===== src/rtl/muldiv_controller.sv =====
// Iterative MULT/MULTU/DIV/DIVU sequencer for EX: 32 one-bit iterations on operand
// magnitudes, sign fix-up and HI/LO write-back on the last iteration edge.
//
// state  | meaning
// IDLE   | waiting for a mul/div in EX; a start (not flushed) stalls this cycle
// RUN    | one shift-add / restoring-divide iteration per cycle, pipeline stalled
// DONE   | HI/LO just written, done pulsed, instruction still in EX
module muldiv_controller #(
  parameter int WIDTH = 32
) (
  input  logic             clk,
  input  logic             rst,
  input  logic             startE,
  input  logic [1:0]       opE,
  input  logic [WIDTH-1:0] srcAE,
  input  logic [WIDTH-1:0] srcBE,
  input  logic             flushE,
  output logic             stallE,
  output logic             busy,
  output logic             done,
  output logic [WIDTH-1:0] hi,
  output logic [WIDTH-1:0] lo
);

  localparam int CW = $clog2(WIDTH);
  localparam logic [1:0] S_IDLE = 2'd0;
  localparam logic [1:0] S_RUN  = 2'd1;
  localparam logic [1:0] S_DONE = 2'd2;

  logic [1:0]         state;
  logic [CW-1:0]      cnt;

  logic               is_div;
  logic               neg_res;
  logic               neg_rem;
  logic               div_zero;
  logic [WIDTH-1:0]   a_raw;
  logic [WIDTH-1:0]   op_a;
  logic [WIDTH-1:0]   op_b;
  logic [2*WIDTH-1:0] prod;
  logic [WIDTH-1:0]   rem;
  logic [WIDTH-1:0]   quo;

  logic               start_ok;
  logic               last_iter;
  logic               sign_a;
  logic               sign_b;
  logic [WIDTH-1:0]   mag_a;
  logic [WIDTH-1:0]   mag_b;

  logic [WIDTH:0]     mul_sum;
  logic [2*WIDTH-1:0] prod_nxt;
  logic [WIDTH:0]     rem_sh;
  logic [WIDTH:0]     div_diff;
  logic               div_ok;
  logic [WIDTH-1:0]   rem_nxt;
  logic [WIDTH-1:0]   quo_nxt;
  logic [2*WIDTH-1:0] prod_fix;
  logic [WIDTH-1:0]   quo_fix;
  logic [WIDTH-1:0]   rem_fix;

  assign start_ok  = (state == S_IDLE) && startE && !flushE;
  assign last_iter = (state == S_RUN) && (cnt == CW'(WIDTH - 1));

  assign busy   = (state == S_RUN);
  assign done   = (state == S_DONE);
  assign stallE = !rst && (start_ok || (state == S_RUN));

  // Unsigned ops (opE[0] = 1) keep the raw operand bits.
  assign sign_a = srcAE[WIDTH-1] & ~opE[0];
  assign sign_b = srcBE[WIDTH-1] & ~opE[0];
  assign mag_a  = sign_a ? -srcAE : srcAE;
  assign mag_b  = sign_b ? -srcBE : srcBE;

  always_comb begin
    mul_sum  = {1'b0, prod[2*WIDTH-1:WIDTH]} + (prod[0] ? {1'b0, op_a} : '0);
    prod_nxt = {mul_sum, prod[WIDTH-1:1]};

    // A failed trial subtract implies rem_sh < divisor, so its top bit is zero.
    rem_sh   = {rem, quo[WIDTH-1]};
    div_diff = rem_sh - {1'b0, op_b};
    div_ok   = !div_diff[WIDTH];
    rem_nxt  = div_ok ? div_diff[WIDTH-1:0] : rem_sh[WIDTH-1:0];
    quo_nxt  = {quo[WIDTH-2:0], div_ok};

    prod_fix = neg_res ? -prod_nxt : prod_nxt;
    quo_fix  = neg_res ? -quo_nxt  : quo_nxt;
    rem_fix  = neg_rem ? -rem_nxt  : rem_nxt;
  end

  always_ff @(posedge clk) begin
    if (rst) begin
      state <= S_IDLE;
      cnt   <= '0;
      hi    <= '0;
      lo    <= '0;
    end else begin
      case (state)
        S_IDLE: begin
          if (start_ok) begin
            state <= S_RUN;
            cnt   <= '0;
          end
        end
        S_RUN: begin
          if (flushE) begin
            state <= S_IDLE;
          end else if (last_iter) begin
            state <= S_DONE;
            if (is_div) begin
              if (div_zero) begin
                hi <= a_raw;
                lo <= '1;
              end else begin
                hi <= rem_fix;
                lo <= quo_fix;
              end
            end else begin
              hi <= prod_fix[2*WIDTH-1:WIDTH];
              lo <= prod_fix[WIDTH-1:0];
            end
          end else begin
            cnt <= cnt + 1'b1;
          end
        end
        S_DONE: state <= S_IDLE;
        default: state <= S_IDLE;
      endcase
    end
  end

  // Datapath registers need no reset: they are always loaded before RUN.
  always_ff @(posedge clk) begin
    if (start_ok) begin
      is_div   <= opE[1];
      neg_res  <= sign_a ^ sign_b;
      neg_rem  <= sign_a;
      div_zero <= (srcBE == '0);
      a_raw    <= srcAE;
      op_a     <= mag_a;
      op_b     <= mag_b;
      prod     <= {{WIDTH{1'b0}}, mag_b};
      rem      <= '0;
      quo      <= mag_a;
    end else if (state == S_RUN) begin
      if (is_div) begin
        rem <= rem_nxt;
        quo <= quo_nxt;
      end else begin
        prod <= prod_nxt;
      end
    end
  end

endmodule

===== config.mk =====
export PLATFORM = asap7
export DESIGN_NAME = muldiv_controller
export DESIGN_NICKNAME = d
export VERILOG_FILES = /design/src/rtl/muldiv_controller.sv
export SDC_FILE = /design/constraint.sdc
export NUM_CORES = 1
export LEC_CHECK = 0
export ABC_AREA = 1
export CAP_MARGIN = 15
export CORE_MARGIN = 0.75
export CORE_UTILIZATION = 62
export CORNER = TC
export DETAILED_ROUTE_END_ITERATION = 6
export DONT_BUFFER_PORTS = 1
export GPL_TIMING_DRIVEN = 0
export PLACE_DENSITY = 0.8
export SYNTH_ARGS = -nofsm -noshare
export SYNTH_HDL_FRONTEND = slang
export SYNTH_SLANG_ARGS = --single-unit

===== constraint.sdc =====
# times in ps, capacitances in fF
create_clock -name clk -period 750 [get_ports clk]
set_input_delay 75 -clock clk [delete_from_list [all_inputs] [get_ports clk]]
set_output_delay 75 -clock clk [all_outputs]
set_load 1 [all_outputs]

Yosys cells after proc, flatten, opt, wreduce, memory -nomap -nowiden. Index checks and enable logic that the tools add are counted.

ROM bits: 0. Output and inout port bits: 67. Memories: 0. RAM bits: 0. Bits in latches: 0. Input bits: 70. Bits in registers: 299.

Order comparisons: 0. Multiplexer cells: 25. $add $sub $neg: 8. Reduce and logical (&&, ||, !) cells: 20. Equal/unequal tests: 8. Divide/modulo/power cells: 0. $mul: 0. Bitwise gates (word level): 6. Shift operators: 0.

Operator list (count): $mux 32 (16); $neg 32->32 (4); $mux 64 (1); $neg 64->64 (1); $add 32x32->33 (1); $sub 33x32->33 (1); $logic_not 32->1 (1); $mux 5 (3); $pmux 5 s2 (1); $reduce_and 2->1 (5); $mux 2 (3); $ne 2x2->1 const B (3); $reduce_bool 2->1 (3); $add 5x1->5 const B (1); $eq 5x5->1 const B (1); $logic_and 1x1->1 (4); $pmux 2 s2 (1); $reduce_and 4->1 (1); $logic_not 1->1 (3); $ne 3x2->1 const B (1); $not 1->1 (3); $reduce_and 3->1 (1); $and 1x1->1 (2); $eq 2x1->1 const B (1); 5 further kinds (5).

Longest topological paths before layout. Gate-level depths: netlist of the first run.

Word-level depth: 6. Mapped depth: 25. Depth with buffers taken out: 24.

Least setup slack after synthesis of the first run. No wires, ideal clock.

Path type: register to register. Start point: register quo[31]. End point: register hi[21]. Required time: 729.4 ps. Setup slack: 157.4 ps. Cell stages (with the launch flop): 24. Clock period less this slack: 592.6 ps. Data arrival time: 572.0 ps. Library setup time: 20.6 ps. Cells stage by stage: DFFHQNx1 INVx1 NOR2x1 FAx1 INVx1 NOR2x1 OAI21x1 OAI21x1 NAND2x1 AOI21x1 OAI21x1 NAND2x2 BUFx12f NAND2x1 NAND2x1 NOR2x1 INVx1 NOR2x1 NAND2x1 NOR2x1 AO21x1 XOR2x2 OAI21x1 AOI21x1.

Word-level cells in the longest chain between the ends: 6.

RTL lines: from (decl) (line 42) `logic [WIDTH-1:0] quo;`; from (signal assigned) (line 144) `quo <= mag_a;`; from (signal assigned) (line 148) `quo <= quo_nxt;`; $sub 33x32->33 (line 81) `div_diff = rem_sh - {1'b0, op_b};`; $mux 32 (*) (line 83) `rem_nxt = div_ok ? div_diff[WIDTH-1:0] : rem_sh[WIDTH-1:0];`; $neg 32->32 (line 88) `rem_fix = neg_rem ? -rem_nxt : rem_nxt;`; $mux 32 (*) (line 88); $mux 32 (*) (line 111) `if (div_zero) begin`; $mux 32 (*) (line 110) `if (is_div) begin`; to (signal assigned) (line 112) `hi <= a_raw;`; to (signal assigned) (line 115) `hi <= rem_fix;`; to (signal assigned) (line 119) `hi <= prod_fix[2*WIDTH-1:WIDTH];`; to (decl) (line 21) `output logic [WIDTH-1:0] hi,`.

Mark *: on every way between the ends. The rest lies on a longest branch, timed or not. A chain may end at the register's enable or synchronous reset.

Worst setup path in the final report of the first run. Same ends and word-level chain as after synthesis.

==> metrics, run 1 <==
die area=652 um^2; largest family of logic cells by synthesized area=compound AO/OA/AOI/OAI gates; XOR/XNOR Fraction of Synth Area=0.0803; CP Class=flip-flop to flip-flop; CTS tree=built; htree depth=1; Hold WC Path Type=input port to flip-flop; dpl hpwl=8600 um; post-layout minimum cycle time=686 ps; Clock Power Share=0.218; area grow syn2layout=4.14%; dpl cells=3349; Data required, critical path=825 ps; DRC viols=0; Post-CTS Setup Inserts=0; CP max stage cell=DFFHQNx1; Nets=3297; largest net degree at the start of global routing=24; top_reg_cell synth=DFFHQNx1; P_int=1.05 mW; routed vias=29259; worst-path cell chain=INVx1 > NOR2x1 > FAx1 > INVx1 > NOR2x1 > OAI21x1 > OAI21x1 > NAND2x1 > AOI21x1 > OAI21x1 > NAND2x2 > BUFx12f > NAND2x1 > NAND2x1 > NOR2x1 > INVx1 > NOR2x1 > NAND2x1 > NOR2x1 > AO21x1 > XOR2x2 > OAI21x1 > AOI21x1; Power Dens Cells=4590 nW/um^2; WP buf/inv=4; Worst Setup Start Kind=flip-flop; Simple-Gate Fraction of Synth Area=0.256; Setup crit end kind=flip-flop; critical path arrival=761 ps; Top Family by Delay on Critical Path=simple AND/OR/NAND/NOR gates; drt pass-1 iters=4; max cap viols=0; worst vdd ir=1.94 mV; final-report hold violation count=0; top-area cell type share of the netlist area=0.243; drt total wl=10400 um; count leader, synth=INVx1; status=complete, no violations; async set or reset register ratio after synthesis=0; clock latency at the later pin of the worst-skew pair=92 ps; Worst-path clk slew=18 ps; Compound-Gate Fraction of Synth Area=0.333; CTS Sinks=298; routed vias/inst=8.58; Peak Freq=1460 MHz; setup ws final=64.2 ps; combinational power share=0.408; Place WS=76.6 ps; die width=25.5 um; Adder-Cell Fraction of Synth Area=0.00114; switch share=0.383; fraction of layout cells with a size suffix above 1=0.202; Flop pwr share=0.374; period utilization=0.914; yosys warns=1; RSZ-0062 raised after global routing=no; # setup viols final=0; GR Util All Layers=0.188; vias in the first global route=25779; Power, Total=1.71 mW; I/O Pins=137; Avg WL per Cell=3.04 um; post-synthesis register bit count=298; Post-Syn Area=358 um^2; relative slew slack=0.617; first-pass GRT wire length=14900 um; cell count after synthesis=3173; initial DRC count=568; Slew @ Worst Pin=122 ps; Rows=88; ANT cells=0; Post-Syn Nets=3245; chip height=25.5 um; Setup TNS Final=0 ps; Initial Util=0.628; Core ar.=570 um^2; synth top area cells=DFFHQNx1, AO21x1, OAI21x1; Avg Cell Area, Syn=0.113 um^2; cell mode on critical path=NOR2x1; Max Slew Vio Count=0; Buffers on Ports=0; Switch Pwr=0.655 mW; CTS root buf=BUFx8; number of library cell types mapped by synthesis=41; Clock Skew=9.57 ps; Synth area leader=DFFHQNx1; CP max stage delay=64 ps; routability cong.=0.658; CTS Buf Count=18; Fin Hold WS=3.64 ps; register area share after synthesis=0.243; CP Max Fanout=10; Overflow after GRT=0; post-route ant nets=0; final std cells w/o fill=3412; largest buffer count on any clock path=3; top cells by count, synth=INVx1, AO21x1, NAND2x1, NOR2x1, DFFHQNx1; Lkg Pwr=334 nW
cell families after synthesis:
logic type	Yosys count
XOR/XNOR	179
AND/OR/NAND/NOR	1004
buffers and inverters	590
adder cells (fa/ha/maj)	2
AO/OA/AOI/OAI	1100
flip-flops	298
final timing paths:
check                           startpoint        to  slack, ps  cells after the start
worst max-delay path               quo[31]    hi[21]         64                     23
worst min-delay path              srcAE[3]   op_a[3]          4                      2
worst max register to register     quo[31]    hi[21]         64                     23
worst min register to register    op_a[16]  op_a[16]         52                      1
power by group through the flow:
stage | Combinational [mW] | Clock [mW] | Sequential (mW)
after floorplan | 0.600 | 0 | 0.635
after global placement | 0.672 | 0 | 0.650
after detailed placement | 0.680 | 0 | 0.651
after CTS | 0.686 | 0.370 | 0.637
after global routing | 0.718 | 0.383 | 0.640
final | 0.698 | 0.373 | 0.639
per-stage QoR:
stage / instance area, um^2 / util
after global placement: 363 / 0.637
after CTS: 373 / 0.654
after detailed placement: 363 / 0.637
after global routing: 373 / 0.654
after floorplan: 358 / -
final: 373 / 0.654
worst reg2reg max path, stage delays in order, from the launching register on:
cell and delay (ps):
DFFHQNx1 64, INVx1 30, NOR2x1 21, FAx1 38, INVx1 25, NOR2x1 16
OAI21x1 13, OAI21x1 32, NAND2x1 16, AOI21x1 21, OAI21x1 45, NAND2x2 60
BUFx12f 36, NAND2x1 17, NAND2x1 33, NOR2x1 33, INVx1 22, NOR2x1 18
NAND2x1 18, NOR2x1 24, AO21x1 30, XOR2x2 34, OAI21x1 12, AOI21x1 15
state kept, by name, indices dropped and copies added, names as in the netlist:
| name | count |
|---|---|
| prod | 64 |
| a_raw | 32 |
| hi | 32 |
| lo | 32 |
| op_b | 32 |
| quo | 32 |
| rem | 32 |
| op_a | 31 |
| cnt | 5 |
| state | 2 |
| div_zero | 1 |
| is_div | 1 |
| neg_rem | 1 |
| neg_res | 1 |
placed cells by master, fill, tap and decap left out, drive strengths merged, types with 13 or more instances in the layout:
cell,Yosys,final
XNOR2,50,50
AND4,14,14
XOR2,129,129
AO32,54,54
AOI221,13,13
AOI22,44,44
NAND3,25,25
OA21,98,98
AND2,137,137
OAI21,263,263
AND3,89,89
INV,442,446
NAND2,336,336
NOR2,306,306
AOI21,223,223
AO21,373,373
BUF,148,207
DFFHQN,298,298
OR3,60,60
OAI22,13,13
per-layer routing:
metal / wire (um) / GRT usage / vias to the layer above / part of all wire
M5: 454 / 0.0496 / 11 / 0.044
M2: 3170 / 0.411 / 15566 / 0.31
M7: 3 / 0 / - / 0.00029
M4: 1770 / 0.0686 / 341 / 0.17
M3: 4960 / 0.386 / 2727 / 0.48
M1: - / - / 10611 / -
M6: 8 / 0 / 3 / 0.00077
area by class of cell:
type | count | area (um^2)
multi-input combinational | 2285 | 240
fill | 3047 | 197
sequential | 298 | 86.9
inverter | 442 | 19.4
buffer | 148 | 11.4
clock buffer | 27 | 7.00
tap | 176 | 5.13
timing repair buffer | 32 | 2.33
clock inverter | 4 | 0.350
timing repair:
| item | in CTS | in global routing |
|---|---|---|
| hold endpoints to repair | 33 | 0 |
| gates resized for setup | 0 | 0 |
| hold buffers | 32 | 0 |
Note: power is estimated with default switching activity, not from simulation.
==> inputs of run 2 (changes only) <==
--- a/config.mk
+++ b/config.mk
@@ -8,12 +8,11 @@
 export ABC_AREA = 1
 export CAP_MARGIN = 15
 export CORE_MARGIN = 0.75
-export CORE_UTILIZATION = 62
+export CORE_UTILIZATION = 45
 export CORNER = TC
 export DETAILED_ROUTE_END_ITERATION = 6
 export DONT_BUFFER_PORTS = 1
 export GPL_TIMING_DRIVEN = 0
-export PLACE_DENSITY = 0.8
 export SYNTH_ARGS = -nofsm -noshare
 export SYNTH_HDL_FRONTEND = slang
 export SYNTH_SLANG_ARGS = --single-unit
==> run 2 against run 1 <==
  * Clock-buffer cell count up 6
  * Power increased by 4.6%
  * Combinational power up 2%
  * Sequential power hardly changed
  * Clock power is 18% higher
  * Utilization is 17 points lower
  * Sequential share of layout area fell by 0.41 points
  * Hold slack better by 0.29 ps
  * Die area is 35% higher
  * Register-to-register slack improved by 3 ps
  * Fmax grew 0.41%
  * Largest power group unchanged
==> metrics, run 2 (synthesis results as in run 1) <==
status=complete, no violations (unchanged); htree depth=1 (unchanged); M4 wire len=1340 um (was 1770 um); R2R cell count=23 (unchanged); Largest Register=prod (unchanged); die area=882 um^2 (was 652 um^2); worst-path cell chain=INVx1 > NOR2x1 > FAx1 > INVx1 > NOR2x1 > OAI21x1 > OAI21x1 > NAND2x1 > AOI21x1 > OAI21x1 > NAND2x2 > BUFx12f > NAND2x1 > NAND2x1 > NOR2x1 > INVx1 > NOR2x1 > NAND2x1 > NOR2x1 > AO21x1 > XOR2x2 > OAI21x1 > AOI21x1 (unchanged); combinational power share=0.397 (was 0.408); most frequent cells in the layout=INVx1, AO21x1, NAND2x1 (unchanged); Data required, critical path=830 ps (was 825 ps); Hold Path Sink=a_raw[18] (was op_a[3]); chip height=29.7 um (was 25.5 um); largest buffer count on any clock path=3 (unchanged); largest net degree at the start of global routing=23 (was 24); crit path launch=quo[31] (unchanged); Overflow after GRT=0 (unchanged); Worst-path clk slew=17 ps (was 18 ps); Clock Skew=11.0 ps (was 9.57 ps); initial DRC count=516 (was 568); Setup crit end kind=flip-flop (unchanged); most common cell after layout, fill and taps aside=INVx1 (unchanged); dpl hpwl=9490 um (was 8600 um); CP Class=flip-flop to flip-flop (unchanged); post-CTS sizing=0 (unchanged); Nets=3329 (was 3297); clock latency at the later pin of the worst-skew pair=96 ps (was 92 ps); die width=29.7 um (was 25.5 um); Slew @ Worst Pin=127 ps (was 122 ps); slack of the worst reg-to-reg path=67 ps (was 64 ps); final-report hold violation count=0 (unchanged); Clock Power Share=0.246 (was 0.218); Power, Total=1.79 mW (was 1.71 mW); Peak Freq=1460 MHz (about the same); Lkg Pwr=339 nW (was 334 nW); Core ar.=792 um^2 (was 570 um^2); max reg flops=64 (unchanged); Worst Setup Start Kind=flip-flop (unchanged); drt pass-1 iters=4 (unchanged); CTS root buf=BUFx8 (unchanged); RR Startpoint=quo[31] (unchanged); drt total wl=11500 um (was 10400 um); Initial Util=0.452 (was 0.628); routed vias=29379 (was 29259); Power Dens Cells=4710 nW/um^2 (was 4590 nW/um^2); Switch Pwr=0.671 mW (was 0.655 mW); routed vias/inst=8.32 (was 8.58); fillcell total=4258 (was 3047); Setup TNS Final=0 ps (unchanged); WP buf/inv=4 (unchanged); first-pass GRT wire length=16200 um (was 14900 um); Flop pwr share=0.357 (was 0.374); cell mode on critical path=NOR2x1 (unchanged); vias in the first global route=25532 (was 25779); post-layout minimum cycle time=683 ps (was 686 ps); Rows=104 (was 88); Max Slew Vio Count=0 (unchanged); Avg WL per Cell=3.25 um (was 3.04 um); Top Family by Delay on Critical Path=simple AND/OR/NAND/NOR gates (unchanged); I/O Pins=137 (unchanged); CTS Buf Count=20 (was 18); M2 Wirelength=4100 um (was 3170 um); area grow syn2layout=6.01% (was 4.14%); # setup viols final=0 (unchanged); CP max stage cell=DFFHQNx1 (unchanged); Crit Reg-Reg Endpoint=hi[21] (unchanged); ANT cells=0 (unchanged); CTS tree=built (unchanged); routability cong.=0.632 (was 0.658); Buffers on Ports=0 (unchanged); RSZ-0062 raised after global routing=no (unchanged); worst vdd ir=2.15 mV (was 1.94 mV); period utilization=0.911 (was 0.914); CP max stage delay=64 ps (about the same); post-route ant nets=0 (unchanged); relative slew slack=0.603 (was 0.617); max cap viols=0 (unchanged); P_int=1.12 mW (was 1.05 mW); fraction of layout cells with a size suffix above 1=0.210 (was 0.202); M3 WL=5690 um (was 4960 um); GR Util All Layers=0.152 (was 0.188); Hold WC Path Type=input port to flip-flop (unchanged); HP Start=srcAE[18] (was srcAE[3]); CTS Sinks=298 (unchanged); critical path arrival=763 ps (was 761 ps); CP Max Fanout=10 (unchanged); switch share=0.376 (was 0.383); Hold Path Depth=2 (unchanged); DRC viols=0 (unchanged)
[run 2: cell count changes in the layout (fill, tap and decap cells not counted)]
cell,previous run,this run
BUFx2,174,205
BUFx10,2,5
BUFx16f,16,18
BUFx24,1,3
BUFx4f,3,1
INVx3,3,1
CKINVDCx5p33,0,1
INVx5,2,1
[run 2: what timing repair did]
item                                    4_1_cts  5_1_grt
endpoints found under the setup margin        0        0
endpoints found under the hold margin        42        5
setup buffers                                 0        0
hold buffers                                 57        5
[run 2: cell type report]
type / instances / area (um^2) / area share
multi-input combinational: 2285 / 240 / 0.633
timing repair buffer: 62 / 4.52 / 0.0119
inverter: 442 / 19.4 / 0.0511
buffer: 148 / 11.4 / 0.0300
clock buffer: 33 / 8.97 / 0.0236
tap: 261 / 7.61 / 0.0201
sequential: 298 / 86.9 / 0.229
clock inverter: 2 / 0.423 / 0.00111
[run 2: worst max path at each step]
stage,end,depth (start not counted)
finish,hi[21],23
CTS,hi[21],23
floorplan,hi[21],23
detailed placement,hi[21],23
global placement,hi[21],23
global route,hi[21],23
[run 2: layer usage]
layer  up-vias  global-route usage  part of all wire
M6           0                   0           0.00026
M5           4              0.0297             0.031
M4         236              0.0368              0.12
M1       10677                   -                 -
M2       16321               0.344              0.36
M7           -                   0                 0
M3        2141               0.322              0.50
[run 2: stage by stage]
| stage | instance area, um^2 | hold WS (ps) | util | worst slack [ps] | cells |
|---|---|---|---|---|---|
| after global placement | 365 | 52.7 | 0.462 | 83.8 | 3434 |
| after global routing | 379 | 0.977 | 0.479 | 42.7 | 3531 |
| after floorplan | 358 | 50.2 | - | 157 | 3173 |
| final | 379 | 3.93 | 0.479 | 67.0 | 3531 |
| after detailed placement | 365 | 53.0 | 0.462 | 79.1 | 3434 |
| after CTS | 379 | 0.238 | 0.479 | 78.2 | 3526 |
[run 2: power groups by stage]
stage	clock [mW]	sequential, mW	combinational (mW)
after global placement	0	0.650	0.685
after floorplan	0	0.635	0.600
after CTS	0.440	0.636	0.701
final	0.440	0.638	0.710
after global routing	0.454	0.640	0.734
after detailed placement	0	0.651	0.689
==> inputs of run 3 (changes only) <==
--- a/config.mk
+++ b/config.mk
@@ -7,12 +7,15 @@
 export LEC_CHECK = 0
 export ABC_AREA = 1
 export CAP_MARGIN = 15
+export CELL_PAD_IN_SITES_DETAIL_PLACEMENT = 0
+export CELL_PAD_IN_SITES_GLOBAL_PLACEMENT = 1
 export CORE_MARGIN = 0.75
 export CORE_UTILIZATION = 45
 export CORNER = TC
 export DETAILED_ROUTE_END_ITERATION = 6
 export DONT_BUFFER_PORTS = 1
 export GPL_TIMING_DRIVEN = 0
+export PLACE_DENSITY_LB_ADDON = 0.1
 export SYNTH_ARGS = -nofsm -noshare
 export SYNTH_HDL_FRONTEND = slang
 export SYNTH_SLANG_ARGS = --single-unit
==> constraint.sdc (replaced) <==
# times in ps, capacitances in fF
create_clock -name clk -period 734 [get_ports clk]
set_input_delay 73.4 -clock clk [delete_from_list [all_inputs] [get_ports clk]]
set_output_delay 73.4 -clock clk [all_outputs]
set_load 1 [all_outputs]
==> run 3 against run 2 <==
  * Routed wire length rose by 3.2%
  * Register-to-register slack worse by 17 ps
  * Fmax fell by 0.12%
  * Non-clock buffer count fell by 3
  * Flip-flop and latch count unchanged
  * Critical endpoint unchanged
  * Critical path type unchanged
  * Clock-buffer cell count is 1 lower
  * Power rose by 1.4%
  * Sequential share of layout area barely moved
  * Highest routed layer is now M7
  * Global-route usage increased by 0.40 points
  * Cell count about the same
  * First-iteration DRC count down 6.0%
  * Clock skew increased by 0.79 ps
==> metrics, run 3 (synthesis results as in run 1) <==
Slew @ Worst Pin=131 ps (was 127 ps); Power Dens Cells=4780 nW/um^2 (was 4710 nW/um^2); Core ar.=792 um^2 (unchanged); DRC viols=0 (unchanged); WP buf/inv=4 (unchanged); switch share=0.381 (was 0.376); relative slew slack=0.592 (was 0.603); combinational power share=0.402 (was 0.397); drt total wl=11900 um (was 11500 um); Setup crit end kind=flip-flop (unchanged); CTS Buf Count=20 (unchanged); post-layout minimum cycle time=684 ps (was 683 ps); Worst-path clk slew=17 ps (about the same); Post-CTS Setup Inserts=0 (unchanged); Data required, critical path=812 ps (was 830 ps); CP max stage delay=70 ps (was 64 ps); Lkg Pwr=338 nW (was 339 nW); post-CTS sizing=0 (unchanged); max cap viols=0 (unchanged); Worst Setup Start Kind=flip-flop (unchanged); vias in the first global route=25476 (was 25532); HP Start=srcBE[9] (was srcAE[18]); Initial Util=0.452 (unchanged); worst vdd ir=2.60 mV (was 2.15 mV); period utilization=0.932 (was 0.911); most frequent cells in the layout=INVx1, AO21x1, NAND2x1 (unchanged); # setup viols final=0 (unchanged); cell mode on critical path=NOR2x1 (unchanged); routability cong.=0.641 (was 0.632); worst-path cell chain=INVx1 > NOR2x1 > FAx1 > INVx1 > NOR2x1 > OAI21x1 > OAI21x1 > NAND2x1 > AOI21x1 > OAI21x1 > NAND2x2 > BUFx12f > NAND2x1 > NAND2x1 > NOR2x1 > INVx1 > NOR2x1 > NAND2x1 > NOR2x1 > AO21x1 > XOR2x2 > OAI21x1 > AOI21x1 (unchanged); Avg WL per Cell=3.36 um (was 3.25 um); Overflow after GRT=0 (unchanged); drt pass-1 iters=6 (was 4); area grow syn2layout=5.82% (was 6.01%); status=complete, no violations (unchanged); max reg flops=64 (unchanged); Max Slew Vio Count=0 (unchanged); initial DRC count=485 (was 516); largest net degree at the start of global routing=22 (was 23); Top Family by Delay on Critical Path=simple AND/OR/NAND/NOR gates (unchanged); CP max stage cell=DFFHQNx1 (unchanged); CTS root buf=BUFx8 (unchanged); Setup TNS Final=0 ps (unchanged); CTS Sinks=298 (unchanged); Nets=3326 (was 3329); setup ws final=50.2 ps (was 67.0 ps); final-report hold violation count=0 (unchanged); die width=29.7 um (unchanged); clock latency at the later pin of the worst-skew pair=95 ps (was 96 ps); I/O Pins=137 (unchanged); P_int=1.12 mW (about the same); Clock Power Share=0.236 (was 0.246); RSZ-0062 raised after global routing=no (unchanged); fraction of layout cells with a size suffix above 1=0.210 (about the same); Peak Freq=1460 MHz (about the same); Flop pwr share=0.362 (was 0.357); Largest Register=prod (unchanged); GR Util All Layers=0.156 (was 0.152); Hold WC Path Type=input port to flip-flop (unchanged); RR Startpoint=quo[31] (unchanged); first-pass GRT wire length=16500 um (was 16200 um); chip height=29.7 um (unchanged); critical path arrival=762 ps (was 763 ps); most common cell after layout, fill and taps aside=INVx1 (unchanged); CP Max Fanout=10 (unchanged); htree depth=1 (unchanged); routed vias=29246 (was 29379); CP Class=flip-flop to flip-flop (unchanged); post-route ant nets=0 (unchanged); fin util=0.478 (was 0.479); Buffers on Ports=0 (unchanged); Clock Skew=11.8 ps (was 11.0 ps); largest buffer count on any clock path=3 (unchanged); dpl hpwl=9840 um (was 9490 um); Rows=104 (unchanged); ANT cells=0 (unchanged); CTS tree=built (unchanged); Switch Pwr=0.690 mW (was 0.671 mW); routed vias/inst=8.29 (was 8.32); Place WS=62.8 ps (was 79.1 ps); die area=882 um^2 (unchanged); crit path launch=quo[31] (unchanged)
[run 3: power groups by stage]
stage	clock, mW	sequential, mW	combinational, mW
after detailed placement	0	0.670	0.708
after CTS	0.430	0.655	0.720
after floorplan	0	0.649	0.613
after global routing	0.443	0.659	0.753
after global placement	0	0.669	0.705
final	0.428	0.656	0.727
[run 3: final cells by class]
type                    instances  area (um^2)
plain buffers                 148         11.4
clock buffers                  32         8.34
clock inverters                 4        0.569
fillers                      4339          413
inverters                     442         19.4
multi-input cells            2285          240
flip-flops and latches        298         86.9
well taps                     261         7.61
repair buffers                 59         4.30
[run 3: routing by layer]
metal | vias up | global-route usage | routed length, um
M1 | 10673 | - | -
M7 | - | 0.00132 | 18
M5 | 6 | 0.0326 | 389
M4 | 294 | 0.0373 | 1150
M2 | 16412 | 0.349 | 4410
M6 | 4 | 0.000142 | 1
M3 | 1857 | 0.332 | 5890
[run 3: per-stage QoR]
step	power [mW]	hold WS, ps	instance area, um^2	cells
global route	1.85	0.713	379	3529
floorplan	1.26	50.2	358	3173
detailed placement	1.38	52.4	365	3434
CTS	1.80	0.0139	378	3525
global placement	1.37	52.4	365	3434
finish	1.81	4.46	379	3529
[run 3: what timing repair did]
item	4_1_cts	5_1_grt
setup endpoints to repair	0	0
hold endpoints to repair	54	4
hold buffers	55	4
[run 3: final timing paths]
| kind | endpoint | slack [ps] | cells past startpoint |
|---|---|---|---|
| worst max-delay path | hi[21] | 50 | 23 |
| worst min-delay path | op_b[9] | 4 | 3 |
| worst min register to register | op_a[16] | 52 | 1 |
| worst max register to register | hi[21] | 50 | 23 |
[run 3: worst register-to-register path, delay by kind of cell (launching register included)]
| family | cells | stage delay [ps] |
|---|---|---|
| AOI/OAI and AO/OA | 7 | 165 |
| xor gates and xnor gates | 1 | 35 |
| adders and majority gates | 1 | 36 |
| buffers and inverters | 4 | 115 |
| DFF | 1 | 70 |
| and+or+nand+nor | 10 | 249 |
